`src/rtl/mod461_accum_if.sv`:
```
// Residue stream in / result out handshake bundle
// for the mod-461 accumulator.
interface mod461_accum_if #(
  parameter int W = 9
);
  logic         in_valid;
  logic [W-1:0] in_data;
  logic         in_ready;
  logic         out_valid;
  logic [W-1:0] out_data;
  logic         out_ready;

  modport master (
    output in_valid,
    output in_data,
    input  in_ready,
    input  out_valid,
    input  out_data,
    output out_ready
  );

  modport slave (
    input  in_valid,
    input  in_data,
    output in_ready,
    output out_valid,
    output out_data,
    input  out_ready
  );
endinterface

```
`src/rtl/mod461_accum.sv`:
```
// Sums n_terms residues modulo MOD, one term per
// accepted handshake, and presents the registered result.
module mod461_accum #(
  parameter int MOD   = 461,
  parameter int W     = 9,
  parameter int CNT_W = 4
) (
  input  logic             clk,
  input  logic             rst,
  input  logic             start,
  input  logic [CNT_W-1:0] n_terms,
  mod461_accum_if.slave    bus,
  output logic             busy,
  output logic             err
);

  typedef enum logic [1:0] {
    IDLE  = 2'd0,
    ACCUM = 2'd1,
    DONE  = 2'd2
  } state_t;

  localparam logic [W:0] MOD_L = (W+1)'(MOD);

  state_t           state_q, state_d;
  logic [W-1:0]     acc_q, acc_d;
  logic [CNT_W-1:0] cnt_q, cnt_d;
  logic             err_q, err_d;

  logic [W:0]       din_x;
  logic             oor;
  logic [W:0]       t_x;
  logic [W:0]       sum;
  logic [W:0]       sum_red;
  logic             accept;

  // Terms >= MOD are folded once; W bits cap them below 2*MOD.
  assign din_x   = {1'b0, bus.in_data};
  assign oor     = (din_x >= MOD_L);
  assign t_x     = oor ? (din_x - MOD_L) : din_x;
  assign sum     = {1'b0, acc_q} + t_x;
  assign sum_red = (sum >= MOD_L) ? (sum - MOD_L) : sum;

  assign accept  = (state_q == ACCUM) && bus.in_valid;

  always_ff @(posedge clk) begin
    if (rst) begin
      state_q <= IDLE;
      acc_q   <= '0;
      cnt_q   <= '0;
      err_q   <= 1'b0;
    end else begin
      state_q <= state_d;
      acc_q   <= acc_d;
      cnt_q   <= cnt_d;
      err_q   <= err_d;
    end
  end

  always_comb begin
    state_d = state_q;
    acc_d   = acc_q;
    cnt_d   = cnt_q;
    err_d   = err_q;
    unique case (state_q)
      IDLE: begin
        if (start) begin
          acc_d = '0;
          err_d = 1'b0;
          cnt_d = n_terms;
          if (n_terms != '0) begin
            state_d = ACCUM;
          end else begin
            state_d = DONE;
          end
        end
      end
      ACCUM: begin
        if (accept) begin
          acc_d = sum_red[W-1:0];
          cnt_d = cnt_q - CNT_W'(1);
          if (oor) begin
            err_d = 1'b1;
          end
          if (cnt_q == CNT_W'(1)) begin
            state_d = DONE;
          end
        end
      end
      DONE: begin
        if (bus.out_ready) begin
          state_d = IDLE;
        end
      end
      default: begin
        state_d = IDLE;
      end
    endcase
  end

  assign bus.in_ready  = (state_q == ACCUM);
  assign bus.out_valid = (state_q == DONE);
  assign bus.out_data  = acc_q;
  assign busy          = (state_q != IDLE);
  assign err           = err_q;

endmodule

```
`src/flat_wrapper.sv`:
```
// flat-port wrapper written by rule: the top's interface ports become plain ports
module mod461_accum_flat 
#(
  parameter int MOD   = 461,
  parameter int W     = 9,
  parameter int CNT_W = 4
)
  (clk, rst, start, n_terms, busy, err, bus_in_valid, bus_in_data, bus_in_ready, bus_out_valid, bus_out_data, bus_out_ready);
  mod461_accum_if #(.W(W)) bus_i ();
  input  logic clk;
  input  logic rst;
  input  logic start;
  input  logic [CNT_W-1:0] n_terms;
  output logic busy;
  output logic err;
  input wire logic [$bits(bus_i.in_valid)-1:0] bus_in_valid;
  input wire logic [$bits(bus_i.in_data)-1:0] bus_in_data;
  output wire logic [$bits(bus_i.in_ready)-1:0] bus_in_ready;
  output wire logic [$bits(bus_i.out_valid)-1:0] bus_out_valid;
  output wire logic [$bits(bus_i.out_data)-1:0] bus_out_data;
  input wire logic [$bits(bus_i.out_ready)-1:0] bus_out_ready;
  assign bus_i.in_valid = bus_in_valid;
  assign bus_i.in_data = bus_in_data;
  assign bus_in_ready = bus_i.in_ready;
  assign bus_out_valid = bus_i.out_valid;
  assign bus_out_data = bus_i.out_data;
  assign bus_i.out_ready = bus_out_ready;
  mod461_accum #(.MOD(MOD), .W(W), .CNT_W(CNT_W)) u_core (.clk(clk), .rst(rst), .start(start), .n_terms(n_terms), .bus(bus_i), .busy(busy), .err(err));
endmodule
```
`config.mk`:
```
export PLATFORM = asap7
export DESIGN_NAME = mod461_accum_flat
export DESIGN_NICKNAME = d
export VERILOG_FILES = /design/src/rtl/mod461_accum_if.sv /design/src/rtl/mod461_accum.sv /design/src/flat_wrapper.sv
export SDC_FILE = /design/constraint.sdc
export NUM_CORES = 1
export LEC_CHECK = 0
export BUFFER_PORTS_ARGS = -buffer_cell BUFx2_ASAP7_75t_R
export CORE_MARGIN = 1
export CORE_UTILIZATION = 30
export CORNER = TC
export DETAILED_ROUTE_END_ITERATION = 12
export PLACE_DENSITY = 0.49
export REMOVE_ABC_BUFFERS = 1
export SLEW_MARGIN = 20
export SYNTH_ARGS = -nofsm -noshare
export SYNTH_HDL_FRONTEND = slang
export SYNTH_SLANG_ARGS = --single-unit
```
`constraint.sdc`:
```
# times in ps, capacitances in fF
create_clock -name clk -period 779 [get_ports clk]
set_clock_uncertainty 15 [all_clocks]
set_input_delay 194.75 -clock clk [delete_from_list [all_inputs] [get_ports clk]]
set_output_delay 194.75 -clock clk [all_outputs]
set_load 0.5 [all_outputs]
```
---- Yosys cells after proc, flatten, opt, wreduce, memory -nomap -nowiden ----
Index checks and enable logic that the tools add are counted.
cells by class
  $add $sub $neg .......................... 4
  $mul .................................... 0
  div/mod/pow operators ................... 0
  magnitude comparators ................... 2
  equal/unequal tests ..................... 8
  shifts and indexed selects .............. 0
  multiplexer cells ....................... 18
  bitwise operators ....................... 0
  reductions and logical operators ........ 8
operator list
  cell                                                                                   count
  9-bit 2-to-1 mux                                                                       3
  9-bit one-hot mux with 2 select lines                                                  1
  9-bit by 10-bit adder with 10-bit output                                               1
  10-bit by 9-bit greater-or-equal comparator with 1-bit output (second input constant)  1
  10-bit 2-to-1 mux                                                                      1
  2-bit 2-to-1 mux                                                                       5
  9-bit by 9-bit subtractor with 10-bit output (second input constant)                   1
  9-bit greater-or-equal comparator (second input constant)                              1
  9-bit subtractor (second input constant)                                               1
  4-bit 2-to-1 mux                                                                       2
  2-bit by 1-bit inequality test with 1-bit output (second input constant)               4
  4-bit one-hot mux with 2 select lines                                                  1
  4-bit AND reduction                                                                    2
  2-bit one-hot mux with 3 select lines                                                  1
  4-bit by 1-bit == test with 1-bit output (second input constant)                       1
  2-bit nonzero test                                                                     2
  4-bit nonzero test                                                                     1
  4-bit by 1-bit subtractor with 4-bit output (second input constant)                    1
  1-bit 2-to-1 mux                                                                       3
  3-bit AND reduction                                                                    1
  2-bit by 1-bit == test with 1-bit output (second input constant)                       1
  2-bit == test (second input constant)                                                  1
  2-bit zero test                                                                        1
  2-bit inequality test (second input constant)                                          1
  2 further kinds                                                                        2
storage, ports and cells
  register bits ........................... 16
  bits in latches ......................... 0
  bits in writable memories ............... 0
  memory bits (read-only) ................. 0
  bits of input ports ..................... 18
  output and inout port bits .............. 13
  memories kept ........................... 0

---- Depth between registers and ports, before layout ----
Gate-level depths: netlist of the first run.
  depth after elaboration ................. 7
  gate-level depth with buffers ........... 17
  depth with buffers taken out ............ 15

---- Least setup slack after synthesis of the first run ----
No wires, ideal clock.
  kind .................................... input to register
  start point ............................. in bus_in_data[0]
  end point ............................... reg u_core.acc_q[3], in the netlist u_core.bus.out_data[3]
  setup time .............................. 19.2 ps
  arrival time ............................ 736.3 ps
  data required time ...................... 744.8 ps
  setup slack ............................. 8.4 ps
  cell stages on the path ................. 17
  buffers on the path ..................... 2
  cell sequence ........................... BUFx6f > OA211x2 > BUFx6f > OA21x2 > AND2x2 > XNOR2x2 > FAx1 > OA211x2 > OA211x2 > OR4x1 > NOR3x1 > AO221x1 > XOR2x2 > AND3x1 > AO31x2 > AND4x1 > AO211x2
on the way
  cells in the longest elaborated chain, start to end .. 7
  elaborated cells between the ends (all ways) .. 9
  classes of those cells .................. add/sub (3); order compare (2); mux (4)
RTL lines
  what                                                                                                      RTL line                                text
  start, declared                                                                                           flat_wrapper.sv:17                      input wire logic [$bits(bus_i.in_data)-1:0] bus_in_data;
  9-bit by 9-bit subtractor with 10-bit output / 9-bit greater-or-equal comparator (equally long branches)  mod461_accum.sv:40, mod461_accum.sv:39
  10-bit 2-to-1 mux *                                                                                       mod461_accum.sv:40                      assign t_x = oor ? (din_x - MOD_L) : din_x;
  9-bit by 10-bit adder with 10-bit output *                                                                mod461_accum.sv:41                      assign sum = {1'b0, acc_q} + t_x;
  9-bit subtractor / 10-bit by 9-bit greater-or-equal comparator with 1-bit output (equally long branches)  mod461_accum.sv:42                      assign sum_red = (sum >= MOD_L) ? (sum - MOD_L) : sum;
  9-bit 2-to-1 mux *                                                                                        mod461_accum.sv:42
  9-bit 2-to-1 mux *                                                                                        mod461_accum.sv:79                      if (accept) begin
  9-bit one-hot mux with 2 select lines *                                                                   mod461_accum.sv:65                      unique case (state_q)
  end signal, assigned                                                                                      mod461_accum.sv:49                      acc_q <= '0;
  end signal, assigned                                                                                      mod461_accum.sv:54                      acc_q <= acc_d;
  end, declared                                                                                             mod461_accum.sv:26                      logic [W-1:0] acc_q, acc_d;
Every way passes the cells marked *; elsewhere a longest branch is shown, timed or not. The select of a mux whose other input is x is not followed.
A chain may end at the register's enable or synchronous reset.

---- Worst setup path in the final report of the first run ----
  start point ............................. in bus_in_data[6]
  end point ............................... reg u_core.acc_q[3], in the netlist u_core.bus.out_data[3]
on the way
  cells in the longest elaborated chain, start to end .. 7
  elaborated cells between the ends (all ways) .. 9
  classes of those cells .................. add/sub (3); order compare (2); mux (4)
RTL lines
  what                                                                                                      RTL line
  9-bit by 9-bit subtractor with 10-bit output / 9-bit greater-or-equal comparator (equally long branches)  mod461_accum.sv:40, mod461_accum.sv:39
  10-bit 2-to-1 mux *                                                                                       mod461_accum.sv:40
  9-bit by 10-bit adder with 10-bit output *                                                                mod461_accum.sv:41
  10-bit by 9-bit greater-or-equal comparator with 1-bit output / 9-bit subtractor (equally long branches)  mod461_accum.sv:42
  9-bit 2-to-1 mux *                                                                                        mod461_accum.sv:42
  9-bit 2-to-1 mux *                                                                                        mod461_accum.sv:79
  9-bit one-hot mux with 2 select lines *                                                                   mod461_accum.sv:65
Marks and branches as above.

==> out/results.tsv, run 1 <==
metric	value	unit
status	finished, final reports clean	
endpoint_kind	flop	
clock_latency	44	ps
holdPathStages	2	
syn_area_per_cell	0.113	um2
startpoint_type	primary input	
die_h	12.2	um
fillers	525	
portBuffers	30	
syn_inst	277	
grt-busiest-layer	M2	
crit_type	in2reg	
worst_path_most_repeated_cell	OA211x2	
synth_top_area_cell	DFFHQNx1	
ant_nets	0	
synth-simple-area-share	0.323	
cts_post_setup_buffers_inserted	0	
netlist_area	31.4	um2
vias_per_cell	6.98	
grt_use_m4	0.0163	
synth.distinct_cells	36	
min_to	u_core.err	
p_leak	0.0294	uW
critPathArrivalTime	729	ps
coreArea	102	um2
worst_path_largest_cell_delay	46	ps
grt_max_degree	13	
final_common_cell	BUFx2	
wl_m3	350	um
rsz0062_at_grt	no	
diodes	0	
worst-path-max-fanout	9	
synth_compound_area_frac	0.378	
max_freq	1410	MHz
cts_sinks	16	
ys.flop_type	DFFHQNx1	
final_cell_mix	33 x BUFx2, 32 x INVx1, 22 x AND2x2	
cp_top_family	compound AO/OA/AOI/OAI gates	
nNetsFinal	328	
ctsRootBufferMaster	BUFx2	
io_pins	31	
final_area	35.6	um2
synth_comb_area_leader	compound AO/OA/AOI/OAI gates	
grt_usage	0.0583	
hold_class	reg2reg	
ys_top_cells_by_area	DFFHQNx1 15%, OA211x2 7.8%, AND2x2 6.1%, OAI21x1 4.8%, AO21x1 4.7%	
clock_path_buffers	2	
synth_seq_cells	16	
grt.overflow.total	0	
synthArstFlopShare	0	
crit_buf_inv	1	
row_count	37	
drc	0	
tightest_slew	93.3	ps
synth-warning-count	1	
hold_path_startpoint	u_core.err	
period_needed	711	ps
power_density	2620	nW/um2
m2_length	306	um
initial_utilization	0.308	
hold_viol_final	0	
grt_pass1_wl	1170	um
die_w	12.2	um
postPlaceCellArea	35.4	um2
fin_crit_sh	0.913	
grt_pass1_vias	2538	
setup_violations	0	
layout-drive-gt1-share	0.397	
cts_tree	built	
drt-initial-drc-count	52	
grt_use_m3	0.119	
hpwl	583	um
postCtsHoldBufs	0	
htreeDepth	1	
required	796	ps
gp_congestion	0.545	
wirelength	711	um
dr.pass1.iters	4	
detail_route.wl_per_cell	1.87	um
tns	0	ps
r2r-start	u_core.bus.out_data[1]	
cp_cell_sequence	BUFx2 > AND3x2 > OA21x2 > XNOR2x2 > NOR2x1 > FAx1 > OA211x2 > OA211x2 > OR4x1 > NOR3x1 > AO221x1 > XOR2x2 > AND3x1 > AO31x2 > AND4x1 > AO211x2	
grtUsagem2	0.137	
yosysSeqAreaShare	0.148	
dieArea	150	um2
syn_to_final_growth	13.4	%
cts_resized	0	
synth-adder-area-share	0.0148	
dr_wl_m4	38	um
slew_headroom	0.709	
reg2regPathDepth	12	
r2r_slack	279	ps
vias	2659	
synth_xor_area_frac	0.0612	
netlist.area_leader.share	0.148	
slowest_stage	OR4x1	
ir_drop	0.686	mV
clk_pin_slew	28	ps
slew_violations	0	
cts_inserted_buffers	3	
timing.rr.end	u_core.bus.out_data[3]	
cap_violations	0	
==> layout make-up <==
cell class	count	area, um2	area share
sequential	16	4.67	0.131
inverter	33	1.46	0.0409
multi-input combinational	219	24.4	0.685
clock buffer	3	0.219	0.00613
timing repair buffer	36	2.71	0.0761
tap	74	2.16	0.0605
==> metrics by stage <==
| step | cells | total power [uW] | setup WS, ps | utilization | hold WS [ps] |
|---|---|---|---|---|---|
| detailed placement | 378 | 83.1 | 19.6 | 0.347 | 54.2 |
| global route | 381 | 97.7 | 58.8 | 0.350 | 56.8 |
| CTS | 381 | 94.2 | 71.4 | 0.350 | 54.3 |
| floorplan | 268 | 72.9 | 30.4 | - | 51.0 |
| finish | 381 | 93.5 | 67.8 | 0.350 | 54.3 |
| global placement | 378 | 83.2 | 23.3 | 0.347 | 54.4 |
==> worst max path at each step <==
stage | from | end | slack, ps | depth (start not counted)
after CTS | bus_in_data[6] | u_core.bus.out_data[3] | 71 | 16
after detailed placement | bus_in_data[6] | u_core.bus.out_data[3] | 20 | 16
final | bus_in_data[6] | u_core.bus.out_data[3] | 68 | 16
after global placement | bus_in_data[6] | u_core.bus.out_data[3] | 23 | 16
after floorplan | bus_in_data[2] | u_core.bus.out_data[3] | 30 | 15
after global routing | bus_in_data[6] | u_core.bus.out_data[3] | 59 | 16
==> synthesized netlist by cell type, types with 4 or more instances <==
master	n
INVx1	32
OA211x2	21
AO221x1	7
OAI21x1	13
OR2x2	7
DFFHQNx1	16
XNOR2x2	9
OA21x2	11
OR3x1	9
AND4x1	10
BUFx2	6
AOI211x1	6
NAND3x1	4
AOI21x1	9
NAND2x1	13
AO21x1	17
AND3x1	12
NOR2x1	14
AO32x1	5
AND2x2	22
OR4x1	8
==> kinds of logic (layout without fill, tap and decap cells) <==
logic type                 count (synthesis)  count (layout)
AOI/OAI and AO/OA                         98              98
and+or+nand+nor                          106             106
buffers and inverters                     42              72
xor gates and xnor gates                  12              12
adders and majority gates                  3               3
DFF                                       16              16
==> layer usage <==
layer	share of wire	vias to the layer above
M7	0	-
M6	0	0
M5	0.020	0
M4	0.053	16
M3	0.49	100
M2	0.43	1462
M1	-	1081
==> where the power goes <==
group	internal [uW]	switching [uW]	leakage, uW
Combinational	23.6	27.0	0.0257
Clock	4.02	7.50	0.000205
Sequential	28.0	3.38	0.00355
==> flip-flops by register name (all words and copies together) (netlist names) <==
signal and flops:
u_core.state_q 2, u_core.cnt_q 4, u_core.err 1, u_core.bus.out_data 9
==> worst register-to-register path: stages, from the launching register on <==
cell and delay (ps):
DFFHQNx1 60, INVx1 33, FAx1 27, OA211x2 42, OA211x2 37, OR4x1 46
NOR3x1 24, AO221x1 39, XOR2x2 29, AND3x1 35, AO31x2 40, AND4x1 37
AO211x2 25
No activity file was read; power rests on OpenSTA's default activity.
==> inputs of run 2 (changes only) <==
--- a/config.mk
+++ b/config.mk
@@ -5,12 +5,13 @@
 export SDC_FILE = /design/constraint.sdc
 export NUM_CORES = 1
 export LEC_CHECK = 0
+export ABC_AREA = 1
 export BUFFER_PORTS_ARGS = -buffer_cell BUFx2_ASAP7_75t_R
 export CORE_MARGIN = 1
 export CORE_UTILIZATION = 30
 export CORNER = TC
 export DETAILED_ROUTE_END_ITERATION = 12
-export PLACE_DENSITY = 0.49
+export PLACE_DENSITY = 0.58
 export REMOVE_ABC_BUFFERS = 1
 export SLEW_MARGIN = 20
 export SYNTH_ARGS = -nofsm -noshare
==> constraint.sdc (replaced) <==
# times in ps, capacitances in fF
create_clock -name clk -period 648 [get_ports clk]
set_clock_uncertainty 15 [all_clocks]
set_input_delay 162 -clock clk [delete_from_list [all_inputs] [get_ports clk]]
set_output_delay 162 -clock clk [all_outputs]
set_load 0.5 [all_outputs]
==> out/results.tsv, run 2 <==
metric	value	unit	change
drc	0		unchanged
worst_path_largest_cell_delay	49	ps	+4 ps
endpoint_kind	flop		
cts_tree	built		
worst-path-max-fanout	8		-1
grt_pass1_vias	2379		-6.3%
syn_area_per_cell	0.110	um2	-2.9%
layout-drive-gt1-share	0.274		-0.123
hpwl	539	um	-7.6%
hold_class	reg2reg		
cp_cell_sequence	BUFx2 > NOR2x2 > NOR2x1 > OAI21x1 > NOR2x2 > NAND2x1 > AOI21x1 > FAx1 > BUFx3 > INVx1 > NOR2x1 > AOI21x1 > OAI21x1 > NAND2x1 > NOR2x2 > NOR2x1 > AOI21x1 > AOI21x1 > NAND2x1 > AOI21x1		
max_freq	1740	MHz	
r2r_slack	241	ps	-38 ps
required	663	ps	-134 ps
p_sw_frac	0.480		+0.0750
critical_path.endpoint	u_core.bus.out_data[0]		
clock_latency	44	ps	about the same
ant_nets	0		unchanged
power_density	5720	nW/um2	+120%
hold_viol_final	0		unchanged
vias	2371		-11%
power	211	uW	+130%
p_leak	0.0286	uW	-2.9%
reg2regPathDepth	14		+2
fin_cells	402		+5.5%
rsz0062_at_grt	no		
syn_to_final_growth	15.6	%	
crit_start	bus_in_data[1]		
slew_headroom	0.565		-0.143
gp_congestion	0.525		-3.7%
tns	0	ps	unchanged
ys.flop_type	DFFHQNx1		
grt_usage	0.0526		-0.00566
ys_top_cells_by_area	AOI21x1 15%, DFFHQNx1 15%, NAND2x1 13%, XOR2x2 9.0%, OAI21x1 8.8%		
largest_register_ffs	9		unchanged
final_cell_mix	47 x INVx1, 47 x NAND2x1, 42 x AOI21x1		
postCtsHoldBufs	0		unchanged
startpoint_type	primary input		
die_w	12.3	um	+0.69%
synth_common_cells	47 x INVx1, 47 x NAND2x1, 42 x AOI21x1		
critPathArrivalTime	589	ps	-139 ps
slowest_stage	FAx1		
final_area	36.9	um2	+3.6%
intPower	110	uW	+98%
timing.rr.end	u_core.bus.out_data[5]		
syn_inst	290		+4.7%
setup_violations	0		unchanged
synthArstFlopShare	0		unchanged
clock_path_buffers	2		unchanged
row_count	37		unchanged
clk_pin_slew	28	ps	about the same
cts_inserted_buffers	3		unchanged
synth-warning-count	1		unchanged
vias_per_cell	5.90		-15%
postPlaceCellArea	36.7	um2	+3.7%
cts_post_setup_buffers_inserted	0		unchanged
place_inst	399		+5.6%
dr.pass1.iters	2		-2
dieArea	152	um2	+1.4%
diodes	0		unchanged
nNetsFinal	349		+6.4%
p_seq_frac	0.243		-0.092
wirelength	605	um	-15%
synth_top_area_cell	AOI21x1		
ir_drop	1.52	mV	+120%
drt-initial-drc-count	40		-23%
io_pins	31		unchanged
portBuffers	30		unchanged
grt_pass1_wl	1060	um	-9.9%
yosysSeqAreaShare	0.146		-0.00244
worst_path_most_repeated_cell	AOI21x1		
htreeDepth	1		unchanged
pwr-share-clk	0.066		-0.057
coreArea	102	um2	+0.53%
initial_utilization	0.312		+0.00350
synth_seq_cells	16		unchanged
synth.distinct_cells	30		-17%
power.switching	101	uW	+170%
grt.overflow.total	0		unchanged
crit_type	in2reg		
status	finished, final reports clean		
r2r-start	u_core.bus.out_data[1]		
die_h	12.3	um	+0.69%
period_needed	574	ps	
tightest_slew	139	ps	+45.8 ps
pwr-share-comb	0.691		+0.150
netlist_area	32.0	um2	+1.7%
fin_crit_sh	0.887		
cts_resized	0		unchanged
cts_sinks	16		unchanged
detail_route.wl_per_cell	1.50	um	-19%
slew_violations	0		unchanged
netlist.area_leader.share	0.153		+0.00486
ctsRootBufferMaster	BUFx2		
cap_violations	0		unchanged
grt_max_degree	15		+2
==> run 2: cell count changes after synthesis, sizes merged, moves of 10 or more <==
cell / change
AND2: -14
AND4: -10
AOI21: +33
INV: +16
NAND2: +35
NOR2: +21
OA211: -19
OAI21: +11
XOR2: +15
==> run 2: critical path, delay by kind of cell <==
kind / cells / cell delay, ps
simple gates: 9 / 158
compound gates: 7 / 148
buf+inv: 3 / 65
fa+ha+maj: 1 / 49
==> run 2: cell type report <==
cell class              count  area (um2)
well taps                  74        2.16
flip-flops and latches     16        4.67
clock buffers               3       0.219
repair buffers             39        2.97
inverters                  49        2.17
fillers                   534        65.6
multi-input cells         221        24.8
==> run 2: layer usage <==
| metal | wire, um | vias up | GRT usage |
|---|---|---|---|
| M1 | - | 1010 | - |
| M2 | 260 | 1279 | 0.120 |
| M3 | 295 | 65 | 0.109 |
| M4 | 32 | 17 | 0.0153 |
| M5 | 16 | 0 | 0.00957 |
| M6 | 0 | 0 | 0 |
| M7 | 0 | - | 0 |
==> run 2: logic make-up after synthesis <==
logic type | count (synthesis) | share of synthesized area
AOI/OAI and AO/OA | 90 | 0.327
xor gates and xnor gates | 21 | 0.105
adders and majority gates | 1 | 0.00639
buffers and inverters | 53 | 0.0794
DFF | 16 | 0.146
and+or+nand+nor | 109 | 0.336
==> run 2: power by group through the flow <==
stage / registers (uW) / clock network [uW] / logic, uW
after floorplan: 51.6 / 0 / 124
after detailed placement: 52.7 / 0 / 147
final: 51.3 / 14.0 / 146
after global routing: 52.1 / 15.4 / 155
after global placement: 52.8 / 0 / 146
after CTS: 51.4 / 14.6 / 148
==> run 2: through the flow <==
| stage | hold slack [ps] | worst slack, ps | util |
|---|---|---|---|
| 4_1_cts | 45.3 | 73.9 | 0.360 |
| 3_3_place_gp | 44.5 | 27.0 | 0.358 |
| 3_5_place_dp | 45.4 | 23.8 | 0.358 |
| 5_1_grt | 46.9 | 47.1 | 0.360 |
| 2_1_floorplan | 40.8 | 28.5 | - |
| 6_report | 45.0 | 73.5 | 0.360 |
==> run 2: worst min-delay path by stage <==
stage          startpoint          to  slack [ps]  cells past startpoint
6_report       u_core.err  u_core.err          45                      1
5_1_grt        u_core.err  u_core.err          47                      1
4_1_cts        u_core.err  u_core.err          45                      1
3_5_place_dp   u_core.err  u_core.err          45                      1
3_3_place_gp   u_core.err  u_core.err          45                      1
2_1_floorplan  u_core.err  u_core.err          41                      1
==> inputs of run 3 (changes only) <==
--- a/config.mk
+++ b/config.mk
@@ -11,8 +11,8 @@
 export CORE_UTILIZATION = 30
 export CORNER = TC
 export DETAILED_ROUTE_END_ITERATION = 12
-export PLACE_DENSITY = 0.58
-export REMOVE_ABC_BUFFERS = 1
+export GPL_ROUTABILITY_DRIVEN = 0
+export PLACE_DENSITY = 0.57
 export SLEW_MARGIN = 20
 export SYNTH_ARGS = -nofsm -noshare
 export SYNTH_HDL_FRONTEND = slang
==> constraint.sdc (replaced) <==
# times in ps, capacitances in fF
create_clock -name clk -period 560 [get_ports clk]
set_clock_uncertainty 15 [all_clocks]
set_input_delay 140 -clock clk [delete_from_list [all_inputs] [get_ports clk]]
set_output_delay 140 -clock clk [all_outputs]
set_load 0.5 [all_outputs]
==> out/results.tsv, run 3 (synthesized netlist as in run 2, its figures left out) <==
metric	value	unit	change
endpoint_kind	flop		
dieArea	152	um2	unchanged
dr.pass1.iters	2		unchanged
startpoint_type	primary input		
clock_path_buffers	2		unchanged
slew_violations	0		unchanged
period_needed	522	ps	
grt_usage	0.0539		+0.00126
cts_resized	0		unchanged
ctsRootBufferMaster	BUFx2		
io_pins	31		unchanged
slew_headroom	0.581		+0.0159
cap_violations	0		unchanged
postCtsHoldBufs	0		unchanged
hold_viol_final	0		unchanged
diodes	0		unchanged
nNetsFinal	400		+15%
grt_max_degree	15		unchanged
clock_latency	45	ps	about the same
power_density	6520	nW/um2	+14%
rsz0062_at_grt	no		
power	272	uW	+29%
tightest_slew	134	ps	-5.08 ps
vias_per_cell	5.60		-5.1%
grt_pass1_wl	1090	um	+3.1%
hold_class	reg2reg		
grtUsagem2	0.122		+0.00176
vias	2542		+7.2%
final_common_cell	BUFx3		
drt-initial-drc-count	11		-73%
critPathArrivalTime	538	ps	-51 ps
largest_register_ffs	9		unchanged
p_leak	0.0355	uW	+24%
detail_route.wl_per_cell	1.41	um	-6.0%
holdWs	45.0	ps	-0.00170 ps
layout-drive-gt1-share	0.382		+0.107
max_freq	1920	MHz	
grt.overflow.total	0		unchanged
final_cell_mix	58 x BUFx3, 46 x INVx1, 46 x NAND2x1		
grt_use_m3	0.114		+0.00427
die_h	12.3	um	unchanged
fin_crit_sh	0.932		
setup_violations	0		unchanged
grt-busiest-layer	M2		
syn_nets	309		
grt_use_m4	0.0148		-0.000529
coreArea	102	um2	unchanged
htreeDepth	1		unchanged
crit_type	in2reg		
required	576	ps	-87 ps
portBuffers	30		unchanged
syn_to_final_growth	30.7	%	
cts_inserted_buffers	3		unchanged
initial_utilization	0.312		unchanged
status	finished, final reports clean		
clk_pin_slew	32	ps	+3 ps
die_w	12.3	um	unchanged
cts_sinks	16		unchanged
hpwl	572	um	+6.1%
row_count	37		unchanged
ir_drop	1.86	mV	+23%
ant_nets	0		unchanged
worst-path-max-fanout	8		unchanged
wirelength	642	um	+6.1%
cts_tree	built		
grt_pass1_vias	2553		+7.3%
cts_post_setup_buffers_inserted	0		unchanged
drc	0		unchanged
## run 3: changes by cell type in the layout (fill, tap and decap cells not counted), sizes merged
| cell | before | now |
|---|---|---|
| BUF | 42 | 94 |
## run 3: worst paths after layout
| check | start | to | slack [ps] | cells after the start |
|---|---|---|---|---|
| worst min-delay path | u_core.err | u_core.err | 45 | 1 |
| worst max-delay path | bus_in_data[0] | u_core.bus.out_data[2] | 38 | 19 |
| worst min register to register | u_core.err | u_core.err | 45 | 1 |
| worst max register to register | u_core.bus.out_data[2] | u_core.bus.out_data[7] | 153 | 13 |
## run 3: report_power, final
group	leakage (uW)	switching (uW)	internal (uW)	total [uW]
clock	0.000341	11.7	8.79	20.4
sequential	0.00357	8.77	50.6	59.4
combinational	0.0316	102	90.0	192
total	0.0355	123	149	272
## run 3: per-stage QoR
step	instances	util	setup TNS, ps	area (um2)	setup WS, ps
3_5_place_dp	450	0.404	-84.0	41.4	-15.0
3_3_place_gp	450	0.404	-71.9	41.4	-13.4
4_1_cts	454	0.408	0	41.8	36.1
2_1_floorplan	290	-	-198	32.1	-29.1
5_1_grt	454	0.408	0	41.8	16.1
6_report	454	0.408	0	41.8	37.9
## run 3: layout make-up
type	instances	area, um2
clock buffers	4	0.335
fillers	579	60.7
inverters	49	2.19
multi-input cells	221	24.9
flip-flops and latches	16	4.67
well taps	74	2.16
repair buffers	90	7.55
## run 3: worst max-delay path: stages
cell,delay [ps]
BUFx2,18
NOR2x2,17
OAI21x1,23
NAND3x2,18
NAND2x1,21
OAI21x1,21
FAx1,52
BUFx3,27
INVx1,13
NOR2x1,15
AOI21x1,16
OAI21x1,14
NAND2x1,18
NOR2x2,14
NOR2x1,16
AOI21x1,34
NAND2x1,29
NAND2x1,13
AOI21x1,12
## run 3: layer usage
metal,vias up,routed length (um)
M1,1113,-
M5,0,18
M6,0,0
M3,62,324
M4,19,30
M2,1348,270
M7,-,0
